This run uses the IHP SG13G2 PDK with a modified .lib file. The gates' delay, capacitance and power values were changed, so the results differ from those of the original IHP SG13G2. The other PDK files (.lef, .gds, wire RC) are unchanged.

File: src/rtl/cory_unloop2d_pkg.sv
// Shared definitions for the 2-D raster unloop block: frame-control state encoding.
package cory_unloop2d_pkg;

  typedef enum logic {
    S_FIRST = 1'b0,
    S_REST  = 1'b1
  } state_t;

endpackage

File: src/rtl/cory_unloop2d_if.sv
// Raster beat streams (in/out) plus the frame descriptor channel of cory_unloop2d.
interface cory_unloop2d_if #(
  parameter int N = 8,
  parameter int W = 8,
  parameter int H = 8
);
  logic         i_a_v;
  logic [N-1:0] i_a_d;
  logic         i_a_last_x;
  logic         i_a_last_y;
  logic         o_a_r;
  logic         o_z_v;
  logic [N-1:0] o_z_d;
  logic [W-1:0] o_z_cnt_x;
  logic [H-1:0] o_z_cnt_y;
  logic         o_z_last_x;
  logic         o_z_last_y;
  logic         i_z_r;
  logic         o_cmd_v;
  logic [W-1:0] o_cmd_width;
  logic [H-1:0] o_cmd_height;
  logic         o_cmd_err;
  logic         i_cmd_r;

  modport slave (
    input  i_a_v, i_a_d, i_a_last_x, i_a_last_y, i_z_r, i_cmd_r,
    output o_a_r, o_z_v, o_z_d, o_z_cnt_x, o_z_cnt_y, o_z_last_x, o_z_last_y,
    output o_cmd_v, o_cmd_width, o_cmd_height, o_cmd_err
  );

  modport master (
    output i_a_v, i_a_d, i_a_last_x, i_a_last_y, i_z_r, i_cmd_r,
    input  o_a_r, o_z_v, o_z_d, o_z_cnt_x, o_z_cnt_y, o_z_last_x, o_z_last_y,
    input  o_cmd_v, o_cmd_width, o_cmd_height, o_cmd_err
  );
endinterface

File: src/rtl/cory_unloop.sv
// 1-D beat counter: index within the current run, saturating run length, and full flag.
module cory_unloop #(
  parameter int W = 8
) (
  input  logic         clk,
  input  logic         reset,
  input  logic         beat,
  input  logic         last,
  output logic [W-1:0] cnt,
  output logic [W-1:0] len,
  output logic         full
);

  // full marks both a held (overflowed) index and an unrepresentable length
  assign full = (cnt == '1);
  assign len  = full ? cnt : cnt + 1'b1;

  always_ff @(posedge clk or posedge reset) begin
    if (reset) begin
      cnt <= '0;
    end else if (beat) begin
      if (last)       cnt <= '0;
      else if (!full) cnt <= cnt + 1'b1;
    end
  end

endmodule

File: src/rtl/cory_unloop2d.sv
// Raster-to-descriptor unloop: passes beats through with row/beat indices and emits
// one (width, height, err) descriptor per frame, checking that all rows match row 0.
module cory_unloop2d
  import cory_unloop2d_pkg::*;
#(
  parameter int N = 8,
  parameter int W = 8,
  parameter int H = 8
) (
  input  logic          clk,
  input  logic          reset,
  cory_unloop2d_if.slave bus
);

  logic [N-1:0] data;
  logic         last_x, stall, acc, row_acc, frame_acc, err_beat;
  logic [W-1:0] x_cnt, x_len, width_r, frame_w;
  logic [H-1:0] y_cnt, y_len;
  logic         x_full, y_full;
  state_t       state, state_nx;
  logic         cmd_v, cmd_err, err_acc;
  logic [W-1:0] cmd_width;
  logic [H-1:0] cmd_height;

  // Only a frame-ending beat waits for the previous descriptor to drain
  assign last_x    = bus.i_a_last_x | bus.i_a_last_y;
  assign stall     = bus.i_a_last_y & cmd_v & ~bus.i_cmd_r;
  assign acc       = bus.i_a_v & bus.i_z_r & ~stall;
  assign row_acc   = acc & last_x;
  assign frame_acc = acc & bus.i_a_last_y;

  assign data           = bus.i_a_d;
  assign bus.o_z_d      = data;
  assign bus.o_z_v      = bus.i_a_v & ~stall;
  assign bus.o_a_r      = bus.i_z_r & ~stall;
  assign bus.o_z_last_x = last_x;
  assign bus.o_z_last_y = bus.i_a_last_y;
  assign bus.o_z_cnt_x  = x_cnt;
  assign bus.o_z_cnt_y  = y_cnt;

  cory_unloop #(.W(W)) u_x (
    .clk(clk), .reset(reset), .beat(acc), .last(last_x),
    .cnt(x_cnt), .len(x_len), .full(x_full)
  );

  cory_unloop #(.W(H)) u_y (
    .clk(clk), .reset(reset), .beat(row_acc), .last(bus.i_a_last_y),
    .cnt(y_cnt), .len(y_len), .full(y_full)
  );

  // x_full covers both a held index and a saturated row length; y_full likewise for rows
  assign err_beat = (acc & x_full) | (row_acc & y_full) |
                    (row_acc & (state == S_REST) & (x_len != width_r));
  assign frame_w  = (state == S_FIRST) ? x_len : width_r;

  always_comb begin
    state_nx = state;
    if (row_acc) state_nx = bus.i_a_last_y ? S_FIRST : S_REST;
  end

  always_ff @(posedge clk) begin
    if (row_acc && state == S_FIRST) width_r <= x_len;
  end

  always_ff @(posedge clk or posedge reset) begin
    if (reset) begin
      state      <= S_FIRST;
      cmd_v      <= 1'b0;
      cmd_width  <= '0;
      cmd_height <= '0;
      cmd_err    <= 1'b0;
      err_acc    <= 1'b0;
    end else begin
      state <= state_nx;
      if (frame_acc) begin
        cmd_v      <= 1'b1;
        cmd_width  <= frame_w;
        cmd_height <= y_len;
        cmd_err    <= err_acc | err_beat;
        err_acc    <= 1'b0;
      end else begin
        if (bus.i_cmd_r) cmd_v <= 1'b0;
        if (err_beat)    err_acc <= 1'b1;
      end
    end
  end

  assign bus.o_cmd_v      = cmd_v;
  assign bus.o_cmd_width  = cmd_width;
  assign bus.o_cmd_height = cmd_height;
  assign bus.o_cmd_err    = cmd_err;

endmodule
File: src/flat_wrapper.sv
// flat-port wrapper written by rule: the top's interface ports become plain ports
module cory_unloop2d_flat import cory_unloop2d_pkg::*;
#(
  parameter int N = 8,
  parameter int W = 8,
  parameter int H = 8
)
  (clk, reset, bus_i_a_v, bus_i_a_d, bus_i_a_last_x, bus_i_a_last_y, bus_i_z_r, bus_i_cmd_r, bus_o_a_r, bus_o_z_v, bus_o_z_d, bus_o_z_cnt_x, bus_o_z_cnt_y, bus_o_z_last_x, bus_o_z_last_y, bus_o_cmd_v, bus_o_cmd_width, bus_o_cmd_height, bus_o_cmd_err);
  cory_unloop2d_if #(.N(N), .W(W), .H(H)) bus_i ();
  input  logic clk;
  input  logic reset;
  input wire logic [$bits(bus_i.i_a_v)-1:0] bus_i_a_v;
  input wire logic [$bits(bus_i.i_a_d)-1:0] bus_i_a_d;
  input wire logic [$bits(bus_i.i_a_last_x)-1:0] bus_i_a_last_x;
  input wire logic [$bits(bus_i.i_a_last_y)-1:0] bus_i_a_last_y;
  input wire logic [$bits(bus_i.i_z_r)-1:0] bus_i_z_r;
  input wire logic [$bits(bus_i.i_cmd_r)-1:0] bus_i_cmd_r;
  output wire logic [$bits(bus_i.o_a_r)-1:0] bus_o_a_r;
  output wire logic [$bits(bus_i.o_z_v)-1:0] bus_o_z_v;
  output wire logic [$bits(bus_i.o_z_d)-1:0] bus_o_z_d;
  output wire logic [$bits(bus_i.o_z_cnt_x)-1:0] bus_o_z_cnt_x;
  output wire logic [$bits(bus_i.o_z_cnt_y)-1:0] bus_o_z_cnt_y;
  output wire logic [$bits(bus_i.o_z_last_x)-1:0] bus_o_z_last_x;
  output wire logic [$bits(bus_i.o_z_last_y)-1:0] bus_o_z_last_y;
  output wire logic [$bits(bus_i.o_cmd_v)-1:0] bus_o_cmd_v;
  output wire logic [$bits(bus_i.o_cmd_width)-1:0] bus_o_cmd_width;
  output wire logic [$bits(bus_i.o_cmd_height)-1:0] bus_o_cmd_height;
  output wire logic [$bits(bus_i.o_cmd_err)-1:0] bus_o_cmd_err;
  assign bus_i.i_a_v = bus_i_a_v;
  assign bus_i.i_a_d = bus_i_a_d;
  assign bus_i.i_a_last_x = bus_i_a_last_x;
  assign bus_i.i_a_last_y = bus_i_a_last_y;
  assign bus_i.i_z_r = bus_i_z_r;
  assign bus_i.i_cmd_r = bus_i_cmd_r;
  assign bus_o_a_r = bus_i.o_a_r;
  assign bus_o_z_v = bus_i.o_z_v;
  assign bus_o_z_d = bus_i.o_z_d;
  assign bus_o_z_cnt_x = bus_i.o_z_cnt_x;
  assign bus_o_z_cnt_y = bus_i.o_z_cnt_y;
  assign bus_o_z_last_x = bus_i.o_z_last_x;
  assign bus_o_z_last_y = bus_i.o_z_last_y;
  assign bus_o_cmd_v = bus_i.o_cmd_v;
  assign bus_o_cmd_width = bus_i.o_cmd_width;
  assign bus_o_cmd_height = bus_i.o_cmd_height;
  assign bus_o_cmd_err = bus_i.o_cmd_err;
  cory_unloop2d #(.N(N), .W(W), .H(H)) u_core (.clk(clk), .reset(reset), .bus(bus_i));
endmodule
File: config.mk
export PLATFORM = ihp-sg13g2
export DESIGN_NAME = cory_unloop2d_flat
export DESIGN_NICKNAME = d
export VERILOG_FILES = /design/src/rtl/cory_unloop2d_pkg.sv /design/src/rtl/cory_unloop2d_if.sv /design/src/rtl/cory_unloop.sv /design/src/rtl/cory_unloop2d.sv /design/src/flat_wrapper.sv
export SDC_FILE = /design/constraint.sdc
export NUM_CORES = 1
export LEC_CHECK = 0
export ABC_AREA = 0
export BUFFER_PORTS_ARGS = -buffer_cell sg13g2_buf_4
export CELL_PAD_IN_SITES_DETAIL_PLACEMENT = 0
export CELL_PAD_IN_SITES_GLOBAL_PLACEMENT = 1
export CORE_UTILIZATION = 43
export DETAILED_ROUTE_END_ITERATION = 6
export GPL_TIMING_DRIVEN = 0
export LIB_FILES = /design/modified/sg13g2_stdcell_typ_1p20V_25C.lib
export PLACE_DENSITY_LB_ADDON = 0.1
export SYNTH_ARGS = -nofsm -noshare
export SYNTH_HDL_FRONTEND = slang
export SYNTH_SLANG_ARGS = --single-unit
File: constraint.sdc
create_clock -name clk -period 1.6 [get_ports clk]
set_input_delay 0.32 -clock clk [delete_from_list [all_inputs] [get_ports clk]]
set_output_delay 0.32 -clock clk [all_outputs]
set_load 0.1 [all_outputs]
File: ihp-sg13g2_excerpts/config.mk
# Excerpt of ihp-sg13g2/config.mk
# A value set with ?= is a default, which the design's own settings replace.
export DONT_USE_CELLS += \
sg13g2_lgcp_1 \
sg13g2_sighold \
sg13g2_slgcp_1 \
sg13g2_dfrbp_2
export IO_PLACER_V ?= Metal2
export IO_PLACER_H ?= Metal3
export MIN_ROUTING_LAYER    ?= Metal2
export MAX_ROUTING_LAYER    ?= Metal5
File: ihp-sg13g2_excerpts/tech.lef
# Excerpt of ihp-sg13g2/lef/sg13g2_tech.lef
LAYER Metal1
  TYPE ROUTING ;
  DIRECTION HORIZONTAL ;
  PITCH 0.42 ;
  WIDTH 0.16 ;
END Metal1
LAYER Metal2
  TYPE ROUTING ;
  DIRECTION VERTICAL ;
  PITCH 0.48 ;
  WIDTH 0.20 ;
END Metal2
LAYER Metal3
  TYPE ROUTING ;
  DIRECTION HORIZONTAL ;
  PITCH 0.42 ;
  WIDTH 0.20 ;
END Metal3
LAYER Metal4
  TYPE ROUTING ;
  DIRECTION VERTICAL ;
  PITCH 0.48 ;
  WIDTH 0.20 ;
END Metal4
LAYER Metal5
  TYPE ROUTING ;
  DIRECTION HORIZONTAL ;
  PITCH 0.42 ;
  WIDTH 0.20 ;
END Metal5
# Excerpt of ihp-sg13g2/lef/sg13g2_stdcell.lef
SITE CoreSite
  CLASS CORE ;
  SIZE 0.48 BY 3.78 ;
END CoreSite
File: ihp-sg13g2_excerpts/setRC.tcl
# Excerpt of ihp-sg13g2/setRC.tcl
# kohm/um and pF/um, for estimates until the routed wires are extracted.
set_layer_rc -layer Metal2 -resistance 2.53519E-03 -capacitance 1.69121E-04
set_layer_rc -layer Metal3 -resistance 1.54329E-03 -capacitance 1.82832E-04
set_layer_rc -layer Metal4 -resistance 6.31424E-04 -capacitance 1.66454E-04
set_layer_rc -layer Metal5 -resistance 6.84051E-04 -capacitance 8.57431E-05
set_wire_rc -signal -resistance 2.07259E-03 -capacitance 1.73072E-04
set_wire_rc -clock -resistance 2.48603E-03 -capacitance 1.44812E-04
File: ihp-sg13g2_excerpts/modified/cells.lib
/* modified .lib: these are not the original PDK's values */
/* An excerpt, not the whole library; the values are the modified ones that the flow read. Cells:
   for some kinds of gate, the type with the most total area after synthesis (run 1). Some cells of
   the worst setup path after synthesis (run 1) are included. Some of that path's arcs have their
   delay table, with only the index points near the path's slews and loads. Of an arc's conditions,
   only those that set its delay on the path are kept. The other tables are samples, cut to their
   first index points. Everything else is left out. */
/* /design/modified/sg13g2_stdcell_typ_1p20V_25C.lib (modified) */
library (sg13g2_stdcell_typ_1p20V_25C) {
  delay_model : table_lookup;
  capacitive_load_unit (1,pf);
  leakage_power_unit : "1pW";
  time_unit : "1ns";
  voltage_unit : "1V";
  nom_voltage : 1.2;
  power_lut_template (POWER_7x7ds1) {
    variable_1 : input_transition_time;
    variable_2 : total_output_net_capacitance;
  }
  lu_table_template (TIMING_DELAY_7x7ds1) {
    variable_1 : input_net_transition;
    variable_2 : total_output_net_capacitance;
  }
  power_lut_template (passive_POWER_7x1ds1) {
    variable_1 : input_transition_time;
  }
  cell (sg13g2_a21oi_1) {
    area : 9.072;
    cell_leakage_power : 80.1339;
    pin (Y) {
      direction : "output";
      function : "!((A1*A2)+B1)";
      internal_power () {
        related_pin : "B1";
        rise_power (POWER_7x7ds1) {
          index_1 ("0.0186, 0.0966");
          index_2 ("0.001, 0.0234");
          values ( \
            "0.00220478, 0.00264468", \
            "0.00214634, 0.00240001" \
          );
        }
      }
    }
    pin (A1) {
      direction : "input";
      capacitance : 0.00244128;
      rise_capacitance : 0.0024186;
      fall_capacitance : 0.00246396;
    }
    pin (A2) {
      direction : "input";
      capacitance : 0.00247009;
      rise_capacitance : 0.00250761;
      fall_capacitance : 0.00243256;
    }
    pin (B1) {
      direction : "input";
      capacitance : 0.00233141;
      rise_capacitance : 0.00238853;
      fall_capacitance : 0.00227431;
    }
  }
  cell (sg13g2_a221oi_1) {
    area : 14.5152;
    pin (Y) {
      direction : "output";
      function : "!((A1*A2)+(B1*B2)+C1)";
      timing () {
        related_pin : "B2";
        timing_sense : negative_unate;
        timing_type : combinational;
        when : "(A1 * !A2 * B1 * !C1)";
        cell_fall (TIMING_DELAY_7x7ds1) {
          index_1 ("0.0186, 0.0966, 0.174");
          index_2 ("0.001, 0.0234");
          values ( \
            "0.0538776, 0.156122", \
            "0.0864073, 0.19669", \
            "0.108459, 0.231904" \
          );
        }
      }
    }
    pin (A1) {
      direction : "input";
      capacitance : 0.00240291;
      rise_capacitance : 0.00238241;
      fall_capacitance : 0.0024234;
    }
    pin (A2) {
      direction : "input";
      capacitance : 0.002432;
      rise_capacitance : 0.00247112;
      fall_capacitance : 0.00239289;
    }
    pin (B1) {
      direction : "input";
      capacitance : 0.00236887;
      rise_capacitance : 0.00236213;
      fall_capacitance : 0.00237561;
    }
    pin (B2) {
      direction : "input";
      capacitance : 0.00244668;
      rise_capacitance : 0.00249905;
      fall_capacitance : 0.00239431;
    }
    pin (C1) {
      direction : "input";
      capacitance : 0.00231328;
      rise_capacitance : 0.00237603;
      fall_capacitance : 0.00225053;
    }
  }
  cell (sg13g2_and2_1) {
    area : 9.072;
    cell_leakage_power : 140.362;
    pin (X) {
      direction : "output";
      function : "(A*B)";
      timing () {
        related_pin : "A";
        timing_sense : positive_unate;
        timing_type : combinational;
        cell_rise (TIMING_DELAY_7x7ds1) {
          index_1 ("0.0186, 0.0966");
          index_2 ("0.001, 0.0234");
          values ( \
            "0.0596677, 0.121574", \
            "0.0886385, 0.151421" \
          );
        }
      }
    }
    pin (A) {
      direction : "input";
      capacitance : 0.00185607;
      rise_capacitance : 0.00185739;
      fall_capacitance : 0.00185474;
    }
    pin (B) {
      direction : "input";
      capacitance : 0.00185137;
      rise_capacitance : 0.00189033;
      fall_capacitance : 0.0018124;
    }
  }
  cell (sg13g2_buf_1) {
    area : 7.2576;
    cell_leakage_power : 58.468;
    pin (X) {
      direction : "output";
      function : "A";
    }
    pin (A) {
      direction : "input";
      capacitance : 0.00160701;
      rise_capacitance : 0.00162784;
      fall_capacitance : 0.00158618;
    }
  }
  cell (sg13g2_buf_4) {
    area : 14.5152;
    pin (X) {
      direction : "output";
      function : "A";
      timing () {
        related_pin : "A";
        timing_sense : positive_unate;
        timing_type : combinational;
        cell_rise (TIMING_DELAY_7x7ds1) {
          index_1 ("0.3294, 0.6408");
          index_2 ("0.001, 0.0936, 0.156");
          values ( \
            "0.187876, 0.273353, 0.316299", \
            "0.252902, 0.347053, 0.391048" \
          );
        }
        cell_fall (TIMING_DELAY_7x7ds1) {
          index_1 ("0.0186, 0.0966, 0.174");
          index_2 ("0.001, 0.0936, 0.156");
          values ( \
            "0.063069, 0.127912, 0.16368", \
            "0.100844, 0.166706, 0.202631", \
            "0.12577, 0.193739, 0.229633" \
          );
        }
      }
    }
    pin (A) {
      direction : "input";
      capacitance : 0.00262853;
      rise_capacitance : 0.00274003;
      fall_capacitance : 0.00251703;
    }
  }
  cell (sg13g2_dfrbpq_1) {
    area : 48.9888;
    cell_leakage_power : 490.095;
    pin (Q) {
      direction : "output";
      function : "IQ";
      timing () {
        related_pin : "CLK";
        timing_sense : non_unate;
        timing_type : rising_edge;
        cell_rise (TIMING_DELAY_7x7ds1) {
          index_1 ("0.0186, 0.0966, 0.174");
          index_2 ("0.0648, 0.108, 0.18");
          values ( \
            "0.420928, 0.570355, 0.819326", \
            "0.468307, 0.617834, 0.866964", \
            "0.500215, 0.649695, 0.898726" \
          );
        }
      }
    }
    pin (CLK) {
      direction : "input";
      capacitance : 0.00252041;
      rise_capacitance : 0.00270211;
      fall_capacitance : 0.00230842;
      internal_power () {
        rise_power (passive_POWER_7x1ds1) {
          index_1 ("0.0186, 0.0966");
          values ( \
            "0.0164597, 0.0158841" \
          );
        }
      }
    }
    pin (D) {
      direction : "input";
      capacitance : 0.00129185;
      rise_capacitance : 0.00128267;
      fall_capacitance : 0.00130105;
    }
    pin (RESET_B) {
      direction : "input";
      capacitance : 0.00462886;
      rise_capacitance : 0.0046379;
      fall_capacitance : 0.00462133;
    }
    ff (IQ,IQN) {
      clear : "RESET_B'";
      clocked_on : "CLK";
      next_state : "D";
    }
  }
  cell (sg13g2_inv_1) {
    area : 5.4432;
    cell_leakage_power : 51.6626;
    pin (Y) {
      direction : "output";
      function : "!(A)";
      timing () {
        related_pin : "A";
        timing_sense : negative_unate;
        timing_type : combinational;
        cell_rise (TIMING_DELAY_7x7ds1) {
          index_1 ("0.0186, 0.0966");
          index_2 ("0.001, 0.0234, 0.039");
          values ( \
            "0.0191252, 0.0789541, 0.119167", \
            "0.0370451, 0.118462, 0.160278" \
          );
        }
      }
    }
    pin (A) {
      direction : "input";
      capacitance : 0.00289612;
      rise_capacitance : 0.00294839;
      fall_capacitance : 0.00284387;
    }
  }
  cell (sg13g2_mux2_1) {
    area : 18.144;
    cell_leakage_power : 145.34;
    pin (X) {
      direction : "output";
      function : "(!S*A0)+(S*A1)";
      timing () {
        related_pin : "S";
        timing_sense : negative_unate;
        timing_type : combinational;
        when : "(A0 * !A1)";
        cell_fall (TIMING_DELAY_7x7ds1) {
          index_1 ("0.0186, 0.0966, 0.174");
          index_2 ("0.001, 0.0234");
          values ( \
            "0.112272, 0.165794", \
            "0.139314, 0.192778", \
            "0.156545, 0.209914" \
          );
        }
      }
      internal_power () {
        related_pin : "S";
        rise_power (POWER_7x7ds1) {
          index_1 ("0.0186, 0.0966");
          index_2 ("0.001, 0.0234");
          values ( \
            "0.0114367, 0.0119163", \
            "0.0113216, 0.0117769" \
          );
        }
      }
    }
    pin (A0) {
      direction : "input";
      capacitance : 0.00216883;
      rise_capacitance : 0.00220195;
      fall_capacitance : 0.0021357;
    }
    pin (A1) {
      direction : "input";
      capacitance : 0.00225;
      rise_capacitance : 0.00228298;
      fall_capacitance : 0.00221701;
    }
    pin (S) {
      direction : "input";
      capacitance : 0.00393924;
      rise_capacitance : 0.00397534;
      fall_capacitance : 0.00390314;
    }
  }
  cell (sg13g2_nand2_1) {
    area : 7.2576;
    cell_leakage_power : 73.121;
    pin (Y) {
      direction : "output";
      function : "!(A*B)";
    }
    pin (A) {
      direction : "input";
      capacitance : 0.00213559;
      rise_capacitance : 0.00216645;
      fall_capacitance : 0.00210472;
    }
    pin (B) {
      direction : "input";
      capacitance : 0.00220381;
      rise_capacitance : 0.00229106;
      fall_capacitance : 0.00211655;
    }
  }
  cell (sg13g2_nand4_1) {
    area : 10.8864;
    pin (Y) {
      direction : "output";
      function : "!(A*B*C*D)";
      timing () {
        related_pin : "A";
        timing_sense : negative_unate;
        timing_type : combinational;
        cell_fall (TIMING_DELAY_7x7ds1) {
          index_1 ("0.0186, 0.0966");
          index_2 ("0.001, 0.0234, 0.039");
          values ( \
            "0.0628564, 0.259831, 0.394587", \
            "0.0916122, 0.296451, 0.431712" \
          );
        }
      }
    }
    pin (A) {
      direction : "input";
      capacitance : 0.00212456;
      rise_capacitance : 0.00214783;
      fall_capacitance : 0.00210129;
    }
    pin (B) {
      direction : "input";
      capacitance : 0.00222765;
      rise_capacitance : 0.00229917;
      fall_capacitance : 0.00215613;
    }
    pin (C) {
      direction : "input";
      capacitance : 0.00224151;
      rise_capacitance : 0.00232243;
      fall_capacitance : 0.00216059;
    }
    pin (D) {
      direction : "input";
      capacitance : 0.00221951;
      rise_capacitance : 0.00230974;
      fall_capacitance : 0.00212929;
    }
  }
  cell (sg13g2_nor2_1) {
    area : 7.2576;
    cell_leakage_power : 76.2896;
    pin (Y) {
      direction : "output";
      function : "!(A+B)";
    }
    pin (A) {
      direction : "input";
      capacitance : 0.00215888;
      rise_capacitance : 0.00213865;
      fall_capacitance : 0.00217912;
    }
    pin (B) {
      direction : "input";
      capacitance : 0.00207253;
      rise_capacitance : 0.00212487;
      fall_capacitance : 0.00202019;
    }
  }
  cell (sg13g2_nor4_2) {
    area : 21.7728;
    pin (Y) {
      direction : "output";
      function : "!(A+B+C+D)";
      timing () {
        related_pin : "A";
        timing_sense : negative_unate;
        timing_type : combinational;
        cell_rise (TIMING_DELAY_7x7ds1) {
          index_1 ("0.0186, 0.0966");
          index_2 ("0.001, 0.0468, 0.078");
          values ( \
            "0.128997, 0.447892, 0.661773", \
            "0.158526, 0.478059, 0.692708" \
          );
        }
      }
    }
    pin (A) {
      direction : "input";
      capacitance : 0.0040888;
      rise_capacitance : 0.00404157;
      fall_capacitance : 0.00413603;
    }
    pin (B) {
      direction : "input";
      capacitance : 0.00405918;
      rise_capacitance : 0.00404687;
      fall_capacitance : 0.00407149;
    }
    pin (C) {
      direction : "input";
      capacitance : 0.00402716;
      rise_capacitance : 0.00404711;
      fall_capacitance : 0.00400722;
    }
    pin (D) {
      direction : "input";
      capacitance : 0.00392912;
      rise_capacitance : 0.00406026;
      fall_capacitance : 0.00379797;
    }
  }
  cell (sg13g2_o21ai_1) {
    area : 9.072;
    cell_leakage_power : 103.845;
    pin (Y) {
      direction : "output";
      function : "!((A1+A2)*B1)";
      timing () {
        related_pin : "A1";
        timing_sense : negative_unate;
        timing_type : combinational;
        cell_rise (TIMING_DELAY_7x7ds1) {
          index_1 ("0.0186, 0.0966");
          index_2 ("0.001, 0.0234");
          values ( \
            "0.0568153, 0.190083", \
            "0.0810461, 0.217627" \
          );
        }
      }
    }
    pin (A1) {
      direction : "input";
      capacitance : 0.00222522;
      rise_capacitance : 0.00228636;
      fall_capacitance : 0.00216409;
    }
    pin (A2) {
      direction : "input";
      capacitance : 0.0022048;
      rise_capacitance : 0.00232818;
      fall_capacitance : 0.00208142;
    }
    pin (B1) {
      direction : "input";
      capacitance : 0.00211836;
      rise_capacitance : 0.00217775;
      fall_capacitance : 0.00205896;
    }
  }
  cell (sg13g2_or2_1) {
    area : 9.072;
    cell_leakage_power : 87.3202;
    pin (X) {
      direction : "output";
      function : "(A+B)";
      timing () {
        related_pin : "A";
        timing_sense : positive_unate;
        timing_type : combinational;
        cell_rise (TIMING_DELAY_7x7ds1) {
          index_1 ("0.0186, 0.0966, 0.174");
          index_2 ("0.001, 0.0234, 0.039");
          values ( \
            "0.0636944, 0.138245, 0.187325", \
            "0.105689, 0.180832, 0.229971", \
            "0.132772, 0.208896, 0.257989" \
          );
        }
      }
    }
    pin (A) {
      direction : "input";
      capacitance : 0.00232062;
      rise_capacitance : 0.00231174;
      fall_capacitance : 0.0023295;
    }
    pin (B) {
      direction : "input";
      capacitance : 0.00215929;
      rise_capacitance : 0.00220802;
      fall_capacitance : 0.00211055;
    }
  }
  cell (sg13g2_tiehi) {
    area : 7.2576;
    cell_leakage_power : 57.4854;
    pin (L_HI) {
      direction : "output";
      function : "1";
    }
  }
  cell (sg13g2_xor2_1) {
    area : 14.5152;
    cell_leakage_power : 110.89;
    pin (X) {
      direction : "output";
      function : "(A^B)";
      timing () {
        related_pin : "A";
        timing_sense : non_unate;
        timing_type : combinational;
        cell_rise (TIMING_DELAY_7x7ds1) {
          index_1 ("0.0186, 0.0966");
          index_2 ("0.001, 0.0234");
          values ( \
            "0.0399338, 0.129654", \
            "0.0593909, 0.152162" \
          );
        }
      }
    }
    pin (A) {
      direction : "input";
      capacitance : 0.00476857;
      rise_capacitance : 0.00482533;
      fall_capacitance : 0.00471181;
    }
    pin (B) {
      direction : "input";
      capacitance : 0.00426256;
      rise_capacitance : 0.00432992;
      fall_capacitance : 0.00419519;
    }
  }
}
The following results are with the modified .lib, not the original.
Cells and area after synthesis (run 1), for the excerpt's cell types
{"lib_cell": "dfrbpq_1", "n": 44, "area_um2": 2155.5}
{"lib_cell": "a21oi_1", "n": 25, "area_um2": 226.8}
{"lib_cell": "mux2_1", "n": 12, "area_um2": 217.7}
{"lib_cell": "o21ai_1", "n": 24, "area_um2": 217.7}
{"lib_cell": "nand2_1", "n": 22, "area_um2": 159.7}
{"lib_cell": "buf_1", "n": 21, "area_um2": 152.4}
{"lib_cell": "nor2_1", "n": 19, "area_um2": 137.9}
{"lib_cell": "inv_1", "n": 25, "area_um2": 136.1}
{"lib_cell": "and2_1", "n": 10, "area_um2": 90.7}
{"lib_cell": "a221oi_1", "n": 4, "area_um2": 58.1}
{"lib_cell": "xor2_1", "n": 4, "area_um2": 58.1}
{"lib_cell": "buf_4", "n": 3, "area_um2": 43.5}
{"lib_cell": "nand4_1", "n": 4, "area_um2": 43.5}
{"lib_cell": "or2_1", "n": 3, "area_um2": 27.2}
{"lib_cell": "nor4_2", "n": 1, "area_um2": 21.8}
{"lib_cell": "tiehi", "n": 1, "area_um2": 7.3}
{"lib_cell": "other types (18)", "n": 83, "area_um2": 972.0}
{"lib_cell": "total", "n": 305, "area_um2": 4726.0}

Cell delays on the worst setup path before layout (run 1)
Ideal clock, no wire load.
{"block": "synth_path_start", "path_kind": "register to register", "launch_clk_at_ns": 0.0000}
{"lib_cell": "dfrbpq_1", "pins": "CLK->Q", "edge_in_out": "rise->rise", "input_slew_ns": 0.0000, "fanout": 2, "load_cap_pF": 0.1027, "cell_delay_ns": 0.5408, "out_arrival_ns": 0.5408}
{"lib_cell": "buf_4", "pins": "A->X", "edge_in_out": "rise->rise", "input_slew_ns": 0.5265, "fanout": 9, "load_cap_pF": 0.0209, "cell_delay_ns": 0.2486, "out_arrival_ns": 0.7894}
{"lib_cell": "nand4_1", "pins": "A->Y", "edge_in_out": "rise->fall", "input_slew_ns": 0.0601, "fanout": 1, "load_cap_pF": 0.0025, "cell_delay_ns": 0.0918, "out_arrival_ns": 0.8812}
{"lib_cell": "buf_4", "pins": "A->X", "edge_in_out": "fall->fall", "input_slew_ns": 0.1538, "fanout": 7, "load_cap_pF": 0.0194, "cell_delay_ns": 0.1327, "out_arrival_ns": 1.0139}
{"lib_cell": "nor3_1", "pins": "B->Y", "edge_in_out": "fall->rise", "input_slew_ns": 0.0352, "fanout": 2, "load_cap_pF": 0.0061, "cell_delay_ns": 0.1416, "out_arrival_ns": 1.1555}
{"lib_cell": "mux2_1", "pins": "S->X", "edge_in_out": "rise->fall", "input_slew_ns": 0.1538, "fanout": 1, "load_cap_pF": 0.0041, "cell_delay_ns": 0.1595, "out_arrival_ns": 1.3150}
{"lib_cell": "nor4_2", "pins": "A->Y", "edge_in_out": "fall->rise", "input_slew_ns": 0.0313, "fanout": 2, "load_cap_pF": 0.0049, "cell_delay_ns": 0.1607, "out_arrival_ns": 1.4757}
{"lib_cell": "a221oi_1", "pins": "B2->Y", "edge_in_out": "rise->fall", "input_slew_ns": 0.1220, "fanout": 1, "load_cap_pF": 0.0013, "cell_delay_ns": 0.0952, "out_arrival_ns": 1.5709}
{"block": "synth_path_end", "t_arrival_ns": 1.5709, "t_required_ns": 1.4300, "slack_ns": -0.1409}

The following results are with the modified .lib, not the original.
==> flow_summary.json, run 1 <==
{
  "finalWorstSetupSlack_ps": 118.9,
  "required_ps": 1630,
  "row_count": 27,
  "grt_usage": 0.07417,
  "yosysSeqAreaShare": 0.4561,
  "drc": 0,
  "avgSynthCellArea_um2": 15.50,
  "core_area_um2": 10630,
  "cp-end-kind": "register",
  "seq_power_share": 0.632,
  "run_status": "finished, final reports clean",
  "combPwrFrac": 0.228,
  "viasPerCell": 5.852,
  "path_class": "register to register",
  "arrival_ps": 1520,
  "finalPower_mw": 4.009,
  "irDropWorstVdd_mv": 4.634,
  "place_hpwl_um": 7900,
  "crit_path_start_kind": "register",
  "cts_buffers": 9,
  "dr.pass1.iters": 4,
  "syn_area_um2": 4727,
  "rsz0062_at_grt": "no",
  "taps": 0,
  "area_growth_pct": 26.33,
  "grt_pass1_vias": 2430,
  "post_drt_wl_per_cell_um": 25.37,
  "grt_max_degree": 9,
  "gr-total-overflow": 0,
  "worst_slew_margin_rel": 0.8845,
  "dieArea_um2": 19560,
  "layout_commonest_cell": "buf_4",
  "clkLatencyLatePin_ps": 230,
  "r2r_cells": 9,
  "wirelength_um": 10280,
  "final_cell_mix": "buf_4, buf_1, dfrbpq_1, inv_1, a21oi_1",
  "cts-htree-levels": 3,
  "hold_violations": 0,
  "pre_cts_ws_ps": -310.5,
  "clockRootBuffer": "buf_4",
  "tritoncts": "built",
  "period_share": 0.9257,
  "path_max_fanout": 8,
  "worstHoldPathCells": 2,
  "num_antenna_cells": 0,
  "clkPwrFrac": 0.139,
  "reg2reg_to": "u_core.err_acc",
  "final_area_um2": 5971,
  "drv_cap": 0,
  "drt-initial-drc-count": 104,
  "postPlaceCellArea_um2": 5703,
  "drive_above_1_share": 0.2568,
  "portBuffers": 52,
  "antenna_found_initial": 0,
  "vias": 2370,
  "clock_skew_ps": 7.196,
  "synth_warnings": 1,
  "worstMarginPinSlew_ps": 289.5,
  "slew_viol_final": 0,
  "swShare": 0.2243,
  "die_y_um": 139.8,
  "final_nets": 415,
  "grt_pass1_wl_um": 16080,
  "ios": 61,
  "p_leak_nw": 296.2,
  "clkSlewWorstSetupHoldPaths_ps": 50,
  "placed_cells": 385,
  "p_switching_mw": 0.8993,
  "synthCells": 305,
  "r2r-start": "u_core.u_x.cnt[0]",
  "num-fill-cells": 630,
  "synth-seq-cells": 44,
  "min-delay-start": "u_core.bus.o_cmd_height[6]",
  "holdPathEnd": "u_core.bus.o_cmd_height[6]",
  "gp_congestion": 0.5318,
  "initial_core_util": 0.4446,
  "clockBufferDepth": 2,
  "layoutNonFillerInstCount": 405,
  "seqCellArea_um2": 2172,
  "clock_sinks": 44,
  "final-setup-viol-count": 0,
  "clock.fmax_mhz": 675.2,
  "synth.distinct_cells": 34,
  "p_int_mw": 3.110,
  "multi_input_area_um2": 2090,
  "whs_ps": 331.1,
  "rrSetupSlack_ps": 120,
  "drtAntennaViolNets": 0,
  "drv_fanout": 0,
  "min_path_type": "register to register",
  "fin_crit_ps": 1481,
  "power_density_nw_per_um2": 671.5,
  "dieWidth_um": 139.8
}
-- worst max-delay path by stage --
stage | from | to | slack, ps | depth (start not counted)
2_1_floorplan | u_core.u_x.cnt[7] | u_core.err_acc | 6 | 6
3_3_place_gp | reset | u_core.u_x.cnt[6] | 100 | 2
3_5_place_dp | bus_i_a_last_y | u_core.width_r[6] | -310 | 11
4_1_cts | bus_i_a_last_y | u_core.width_r[6] | 7 | 11
5_1_grt | u_core.u_x.cnt[7] | u_core.err_acc | 1 | 7
6_report | u_core.u_x.cnt[0] | u_core.err_acc | 120 | 9
-- critical path: stages (launching register included) --
cell      delay (ps)
dfrbpq_2         240
buf_4             90
buf_2            110
nand4_1          110
buf_4            120
nor2_2           110
mux2_1           150
nor3_2           120
nor4_1            90
a221oi_1         160
-- metrics by stage --
step                        util  TNS, ps
after global placement    0.5221        0
after detailed placement  0.5364    -4099
after CTS                 0.5586        0
after global routing      0.5617        0
after floorplan                -        0
final                     0.5617        0
-- Yosys cell counts --
library cell / number / share of area
buf_4: 3 / 0.0092
mux2_1: 12 / 0.046
nand2_1: 22 / 0.034
nor2_1: 19 / 0.029
xor2_1: 4 / 0.012
nor2_2: 4 / 0.0092
and3_1: 2 / 0.0054
nor4_1: 4 / 0.0092
buf_16: 1 / 0.0096
tiehi: 1 / 0.0015
o21ai_1: 24 / 0.046
a21oi_2: 2 / 0.0061
a221oi_1: 4 / 0.012
and4_1: 4 / 0.012
dfrbpq_1: 44 / 0.46
a22oi_1: 14 / 0.032
nor2b_2: 1 / 0.0027
nor4_2: 1 / 0.0046
nor2b_1: 8 / 0.015
nand3b_1: 2 / 0.0054
xnor2_1: 3 / 0.0092
buf_2: 5 / 0.0096
a21o_1: 7 / 0.019
or2_1: 3 / 0.0058
buf_1: 21 / 0.032
nand2b_1: 8 / 0.015
nor3_1: 6 / 0.012
inv_1: 25 / 0.029
nand4_1: 4 / 0.0092
nand3_1: 8 / 0.015
a21oi_1: 25 / 0.048
and2_1: 10 / 0.019
buf_8: 3 / 0.015
nor3_2: 1 / 0.0035
-- metal layers --
layer / up-vias / track usage / wire length [um] / share of wire
Metal1: 1248 / - / - / -
Metal2: 1084 / 0.1736 / 5016 / 0.49
Metal3: 36 / 0.1280 / 5065 / 0.49
Metal4: 2 / 0 / 191 / 0.019
Metal5: - / 0 / 2 / 0.00019
-- power groups by stage --
| stage | Sequential [mW] | Clock (mW) | Combinational [mW] |
|---|---|---|---|
| 2_1_floorplan | 2.91 | 0 | 0.333 |
| 3_5_place_dp | 2.57 | 0 | 0.919 |
| 4_1_cts | 2.54 | 0.575 | 0.924 |
| 6_report | 2.54 | 0.559 | 0.915 |
| 3_3_place_gp | 2.56 | 0 | 0.899 |
| 5_1_grt | 2.54 | 0.617 | 0.971 |
-- state kept, by name, summed over array words and instances, names as in the netlist --
name                     flops
u_core.bus.o_cmd_err         1
u_core.bus.o_cmd_height      8
u_core.bus.o_cmd_v           1
u_core.bus.o_cmd_width       8
u_core.err_acc               1
u_core.state                 1
u_core.u_x.cnt               8
u_core.u_y.cnt               8
u_core.width_r               8
-- cells by family (layout without fill, tap and decap cells) --
logic type,after synthesis,after routing,share of synthesized area
and+or+nand+nor,107,107,0.2069
buffers and inverters,58,151,0.1044
muxes,12,12,0.04607
DFF,44,44,0.4561
other,1,8,0.001536
xor gates and xnor gates,7,7,0.02150
AOI/OAI and AO/OA,76,76,0.1634
-- final cells by class --
| class | count | area share |
|---|---|---|
| plain buffers | 33 | 0.05986 |
| clock buffers | 16 | 0.03525 |
| inverters | 25 | 0.02279 |
| multi-input cells | 202 | 0.3500 |
| flip-flops and latches | 44 | 0.3637 |
| tie cells | 8 | 0.009723 |
| repair buffers | 77 | 0.1586 |
-- timing repair --
action                                 4_1_cts  5_1_grt
gates resized for setup                      1        5
hold buffers                                 0        0
setup endpoints to repair                   11       12
endpoints found under the hold margin        0        0
setup buffers                                3        1
pin swaps                                    1        1
cloned                                       0        0
Power figures use the tool's default switching activity.
==> run 2: changes to the inputs <==
--- a/config.mk
+++ b/config.mk
@@ -9,7 +9,7 @@
 export BUFFER_PORTS_ARGS = -buffer_cell sg13g2_buf_4
 export CELL_PAD_IN_SITES_DETAIL_PLACEMENT = 0
 export CELL_PAD_IN_SITES_GLOBAL_PLACEMENT = 1
-export CORE_UTILIZATION = 43
+export CORE_UTILIZATION = 37
 export DETAILED_ROUTE_END_ITERATION = 6
 export GPL_TIMING_DRIVEN = 0
 export LIB_FILES = /design/modified/sg13g2_stdcell_typ_1p20V_25C.lib
The following results are with the modified .lib, not the original.
==> run 2 against run 1 <==
  * Non-clock buffer count is 1 lower
  * Global-route usage is 0.51 points lower
  * Via count is 0.97% lower
  * Register-to-register slack better by 20 ps
  * Largest power group unchanged
==> flow_summary.json, run 2 (synthesis gave the netlist of run 1 again) <==
{
  "run_status": "finished, final reports clean",
  "required_ps": 1680,
  "dr.pass1.iters": 4,
  "drt-initial-drc-count": 158,
  "core_area_um2": 12310,
  "die_y_um": 148.0,
  "drc": 0,
  "arrival_ps": 1570,
  "antenna_found_initial": 0,
  "finalPower_mw": 4.012,
  "initial_core_util": 0.3839,
  "gr-total-overflow": 0,
  "swShare": 0.2248,
  "post_drt_wl_per_cell_um": 26.17,
  "p_leak_nw": 404.6,
  "path_class": "input port to register",
  "clockRootBuffer": "buf_4",
  "drv_cap": 0,
  "clock_skew_ps": 8.498,
  "final-setup-viol-count": 0,
  "dieWidth_um": 148.0,
  "final_cell_mix": "buf_4, buf_1, dfrbpq_1, inv_1, a21oi_1",
  "seq_power_share": 0.631,
  "path_max_fanout": 8,
  "clock_sinks": 44,
  "grt_pass1_wl_um": 16870,
  "clkSlewWorstSetupHoldPaths_ps": 40,
  "slew_viol_final": 0,
  "crit_path_start_kind": "input port",
  "metal3WireLength_um": 5051,
  "vias": 2347,
  "placed_cells": 385,
  "min_path_type": "register to register",
  "wl_metal4_um": 87,
  "drv_fanout": 0,
  "rsz0062_at_grt": "no",
  "cts_buffers": 9,
  "num-fill-cells": 745,
  "p_switching_mw": 0.9019,
  "irDropWorstVdd_mv": 7.982,
  "clockBufferDepth": 2,
  "multi_input_area_um2": 2090,
  "period_share": 0.9315,
  "hold_violations": 0,
  "seqCellArea_um2": 2172,
  "whs_ps": 334.0,
  "p_int_mw": 3.109,
  "layout_commonest_cell": "buf_4",
  "worstMarginPinSlew_ps": 273.3,
  "combPwrFrac": 0.228,
  "gp_congestion": 0.5414,
  "area_growth_pct": 26.18,
  "portBuffers": 52,
  "viasPerCell": 5.809,
  "drtAntennaViolNets": 0,
  "grt_usage": 0.06908,
  "worst_slew_margin_rel": 0.8910,
  "final_nets": 414,
  "tritoncts": "built",
  "ios": 61,
  "row_count": 29,
  "wl_metal2_um": 5434,
  "wirelength_um": 10570,
  "clkLatencyLatePin_ps": 220,
  "drive_above_1_share": 0.2574,
  "clkPwrFrac": 0.141,
  "dieArea_um2": 21910,
  "fin_crit_ps": 1490,
  "clock.fmax_mhz": 671.0,
  "cp-end-kind": "register",
  "layoutNonFillerInstCount": 404,
  "power_density_nw_per_um2": 672.6,
  "place_hpwl_um": 8217,
  "taps": 0,
  "cts-htree-levels": 3,
  "num_antenna_cells": 0,
  "grt_max_degree": 9,
  "grt_pass1_vias": 2512
}
==> run 2: changes by cell type in the layout (fill, tap and decap cells not counted), sizes merged <==
cell  delta
buf      -1
==> run 2: repair_timing <==
item / 4_1_cts / 5_1_grt
hold buffers: 0 / 0
endpoints found under the setup margin: 11 / 12
setup buffers: 3 / 0
pin swaps: 1 / 2
gates resized for setup: 1 / 7
==> run 2: final timing paths <==
path                                                 start                          to  slack [ps]  cells past startpoint
worst max register to register           u_core.u_x.cnt[0]        u_core.bus.o_cmd_err         140                     10
max in group asynchronous                            reset  u_core.bus.o_cmd_height[1]         620                      5
worst max-delay path                        bus_i_a_last_y           u_core.width_r[6]         110                     11
worst min register to register  u_core.bus.o_cmd_height[6]  u_core.bus.o_cmd_height[6]         330                      2
worst min-delay path            u_core.bus.o_cmd_height[6]  u_core.bus.o_cmd_height[6]         330                      2
min in group asynchronous                            reset           u_core.u_x.cnt[5]         550                      3
==> run 2: layout make-up <==
type                            instances  area share
Buffer                                 33     0.05993
Clock buffer                           16     0.03529
Inverter                               25     0.02282
Multi-Input combinational cell        202      0.3505
Sequential cell                        44      0.3642
Tie cell                                8    0.009735
Timing Repair Buffer                   76      0.1576
==> run 2: critical path, cell delays in order <==
cell and delay, ps:
buf_4 70, buf_2 80, buf_2 110, or2_2 130, nor2b_1 110, buf_2 100
buf_2 130, nand2b_1 140, buf_2 120, buf_2 130, mux2_1 120
==> run 2: stage by stage <==
stage                     setup WS, ps  TNS (ps)  utilization  area (um2)
after floorplan                  5.926         0            -        4795
after global placement           80.68         0       0.4508        5550
after detailed placement        -303.6     -4116       0.4632        5703
after CTS                        4.382         0       0.4822        5937
after global routing            0.7182         0       0.4844        5964
final                            109.6         0       0.4844        5964
==> run 2: routing by layer <==
layer | part of all wire | track usage | up-vias
Metal1 | - | - | 1249
Metal2 | 0.51 | 0.1659 | 1074
Metal3 | 0.48 | 0.1158 | 24
Metal4 | 0.0082 | 0 | 0
Metal5 | 0 | 0 | -
==> run 2: power by group through the flow <==
stage / clock network (mW) / registers [mW] / logic [mW]
floorplan: 0 / 2.91 / 0.333
global placement: 0 / 2.56 / 0.904
detailed placement: 0 / 2.56 / 0.921
CTS: 0.581 / 2.53 / 0.923
global route: 0.630 / 2.54 / 0.971
finish: 0.565 / 2.53 / 0.914
==> run 3: changes to the inputs <==
==> constraint.sdc (replaced) <==
create_clock -name clk -period 1.47 [get_ports clk]
set_input_delay 0.294 -clock clk [delete_from_list [all_inputs] [get_ports clk]]
set_output_delay 0.294 -clock clk [all_outputs]
set_load 0.1 [all_outputs]
The following results are with the modified .lib, not the original.
==> run 3 against run 2 <==
  * Sequential share of layout area shrank 0.59 points
  * Global-route usage is 0.069 points higher
  * Sequential power rose by 9.1%
  * Register-to-register slack worse by 80 ps
  * Power grew 9.3%
  * Hold slack worse by 20 ps
  * Utilization up 1.0 points
  * Non-clock buffer count up 9
  * Combinational power rose by 9%
  * Flip-flop and latch count is the same
  * Wire length increased by 2.2%
  * Critical path type is now register to register
==> flow_summary.json, run 3 (synthesis gave the netlist of run 1 again) <==
{
  "crit_chain": "buf_8 -> nand4_1 -> buf_4 -> nor2_2 -> mux2_1 -> nor3_2 -> nor4_1 -> a221oi_1",
  "final_nets": 423,
  "clock_skew_ps": 3.037,
  "initial_core_util": 0.3839,
  "worst_slew_margin_rel": 0.8873,
  "rsz0062_at_grt": "yes",
  "crit_path_start_kind": "register",
  "slew_viol_final": 0,
  "gr-total-overflow": 0,
  "ctsHoldBuffers": 0,
  "taps": 0,
  "ios": 61,
  "antenna_found_initial": 0,
  "clkLatencyLatePin_ps": 220,
  "drive_above_1_share": 0.2833,
  "post_drt_wl_per_cell_um": 26.16,
  "path_class": "register to register",
  "period_share": 0.9599,
  "num-fill-cells": 740,
  "path_delay_family": "simple AND/OR/NAND/NOR gates",
  "clkSlewWorstSetupHoldPaths_ps": 50,
  "die_y_um": 148.0,
  "required_ps": 1500,
  "dr.pass1.iters": 4,
  "cts-htree-levels": 3,
  "worstMarginPinSlew_ps": 282.6,
  "rrSetupSlack_ps": 60,
  "grt_usage": 0.06976,
  "area_growth_pct": 28.91,
  "core_area_um2": 12310,
  "drc": 0,
  "clock.fmax_mhz": 708.7,
  "finalWorstSetupSlack_ps": 58.96,
  "layoutNonFillerInstCount": 413,
  "wirelength_um": 10800,
  "reg2reg_to": "u_core.err_acc",
  "final-setup-viol-count": 0,
  "gp_congestion": 0.5172,
  "path_buf_inv": 2,
  "clockBufferDepth": 2,
  "grt_pass1_vias": 2503,
  "grt_pass1_wl_um": 16800,
  "drtAntennaViolNets": 0,
  "irDropWorstVdd_mv": 10.11,
  "power_density_nw_per_um2": 719.6,
  "drt-initial-drc-count": 113,
  "dieWidth_um": 148.0,
  "placed_cells": 385,
  "path_max_fanout": 8,
  "min_path_type": "input port to register",
  "r2r_cells": 8,
  "cpMaxStageDelayCell": "dfrbpq_2",
  "arrival_ps": 1450,
  "p_leak_nw": 397.2,
  "cp-end-kind": "register",
  "fin_crit_ps": 1411,
  "hold_violations": 0,
  "min-delay-start": "bus_i_cmd_r",
  "final_cell_mix": "buf_4, buf_1, dfrbpq_1, inv_1, a21oi_1",
  "r2r-start": "u_core.u_x.cnt[0]",
  "cts_buffers": 9,
  "worstHoldPathCells": 3,
  "row_count": 29,
  "layout_commonest_cell": "buf_4",
  "clock_sinks": 44,
  "viasPerCell": 5.700,
  "drv_fanout": 0,
  "holdPathEnd": "u_core.bus.o_cmd_v",
  "dieArea_um2": 21910,
  "tritoncts": "built",
  "clockRootBuffer": "buf_4",
  "max_stage_delay_ps": 260,
  "grt_max_degree": 9,
  "drv_cap": 0,
  "place_hpwl_um": 8346,
  "run_status": "finished, final reports clean",
  "num_antenna_cells": 0,
  "portBuffers": 52,
  "pre_cts_ws_ps": -408.5,
  "vias": 2354
}
[run 3: per-layer routing]
layer / vias to the layer above / track usage / wire length (um)
Metal1: 1268 / - / -
Metal2: 1066 / 0.1621 / 5311
Metal3: 20 / 0.1211 / 5429
Metal4: 0 / 0 / 63
Metal5: - / 0 / 0
[run 3: layout make-up]
| cell class | count | area, um2 | share of cell area |
|---|---|---|---|
| Tie cell | 8 | 58.06 | 0.009529 |
| Clock buffer | 16 | 210.5 | 0.03454 |
| Inverter | 25 | 136.1 | 0.02233 |
| Multi-Input combinational cell | 202 | 2099 | 0.3445 |
| Buffer | 31 | 333.9 | 0.05479 |
| Timing Repair Buffer | 87 | 1072 | 0.1760 |
| Sequential cell | 44 | 2183 | 0.3582 |
[run 3: worst max-delay path by stage]
stage | slack [ps] | to | startpoint | depth (start not counted)
2_1_floorplan | -20 | u_core.bus.o_cmd_err | u_core.u_y.cnt[0] | 8
3_3_place_gp | -50 | u_core.err_acc | u_core.u_x.cnt[5] | 7
3_5_place_dp | -410 | u_core.width_r[5] | bus_i_a_last_y | 11
4_1_cts | -20 | u_core.err_acc | u_core.u_x.cnt[5] | 8
5_1_grt | -10 | u_core.err_acc | u_core.u_x.cnt[7] | 7
6_report | 60 | u_core.err_acc | u_core.u_x.cnt[0] | 8
[run 3: through the flow]
step,util,cell area [um2],hold slack (ps),power (mW),TNS [ps]
floorplan,-,4834,327.2,3.541,-48.16
global placement,0.4539,5588,317.3,3.781,-1264
detailed placement,0.4663,5741,318.0,3.801,-7202
CTS,0.4863,5988,295.0,4.411,-24.50
global route,0.4948,6093,298.4,4.519,-22.79
finish,0.4948,6093,313.8,4.385,0
[run 3: what timing repair did]
item	in CTS	in global routing
gates resized for setup	4	14
setup buffers	4	10
endpoints found under the hold margin	0	0
endpoints found under the setup margin	15	29
pin swaps	2	9
[run 3: tightest hold or removal path: cells and delay by family]
kind | cells | cell delay, ps
buffers and inverters | 1 | 70
and+or+nand+nor | 2 | 140
[run 3: power breakdown]
group / total, mW / switching [mW] / internal [mW]
logic: 1.00 / 0.654 / 0.350
registers: 2.76 / 0.0601 / 2.70
clock network: 0.620 / 0.277 / 0.342
total: 4.38 / 0.991 / 3.39
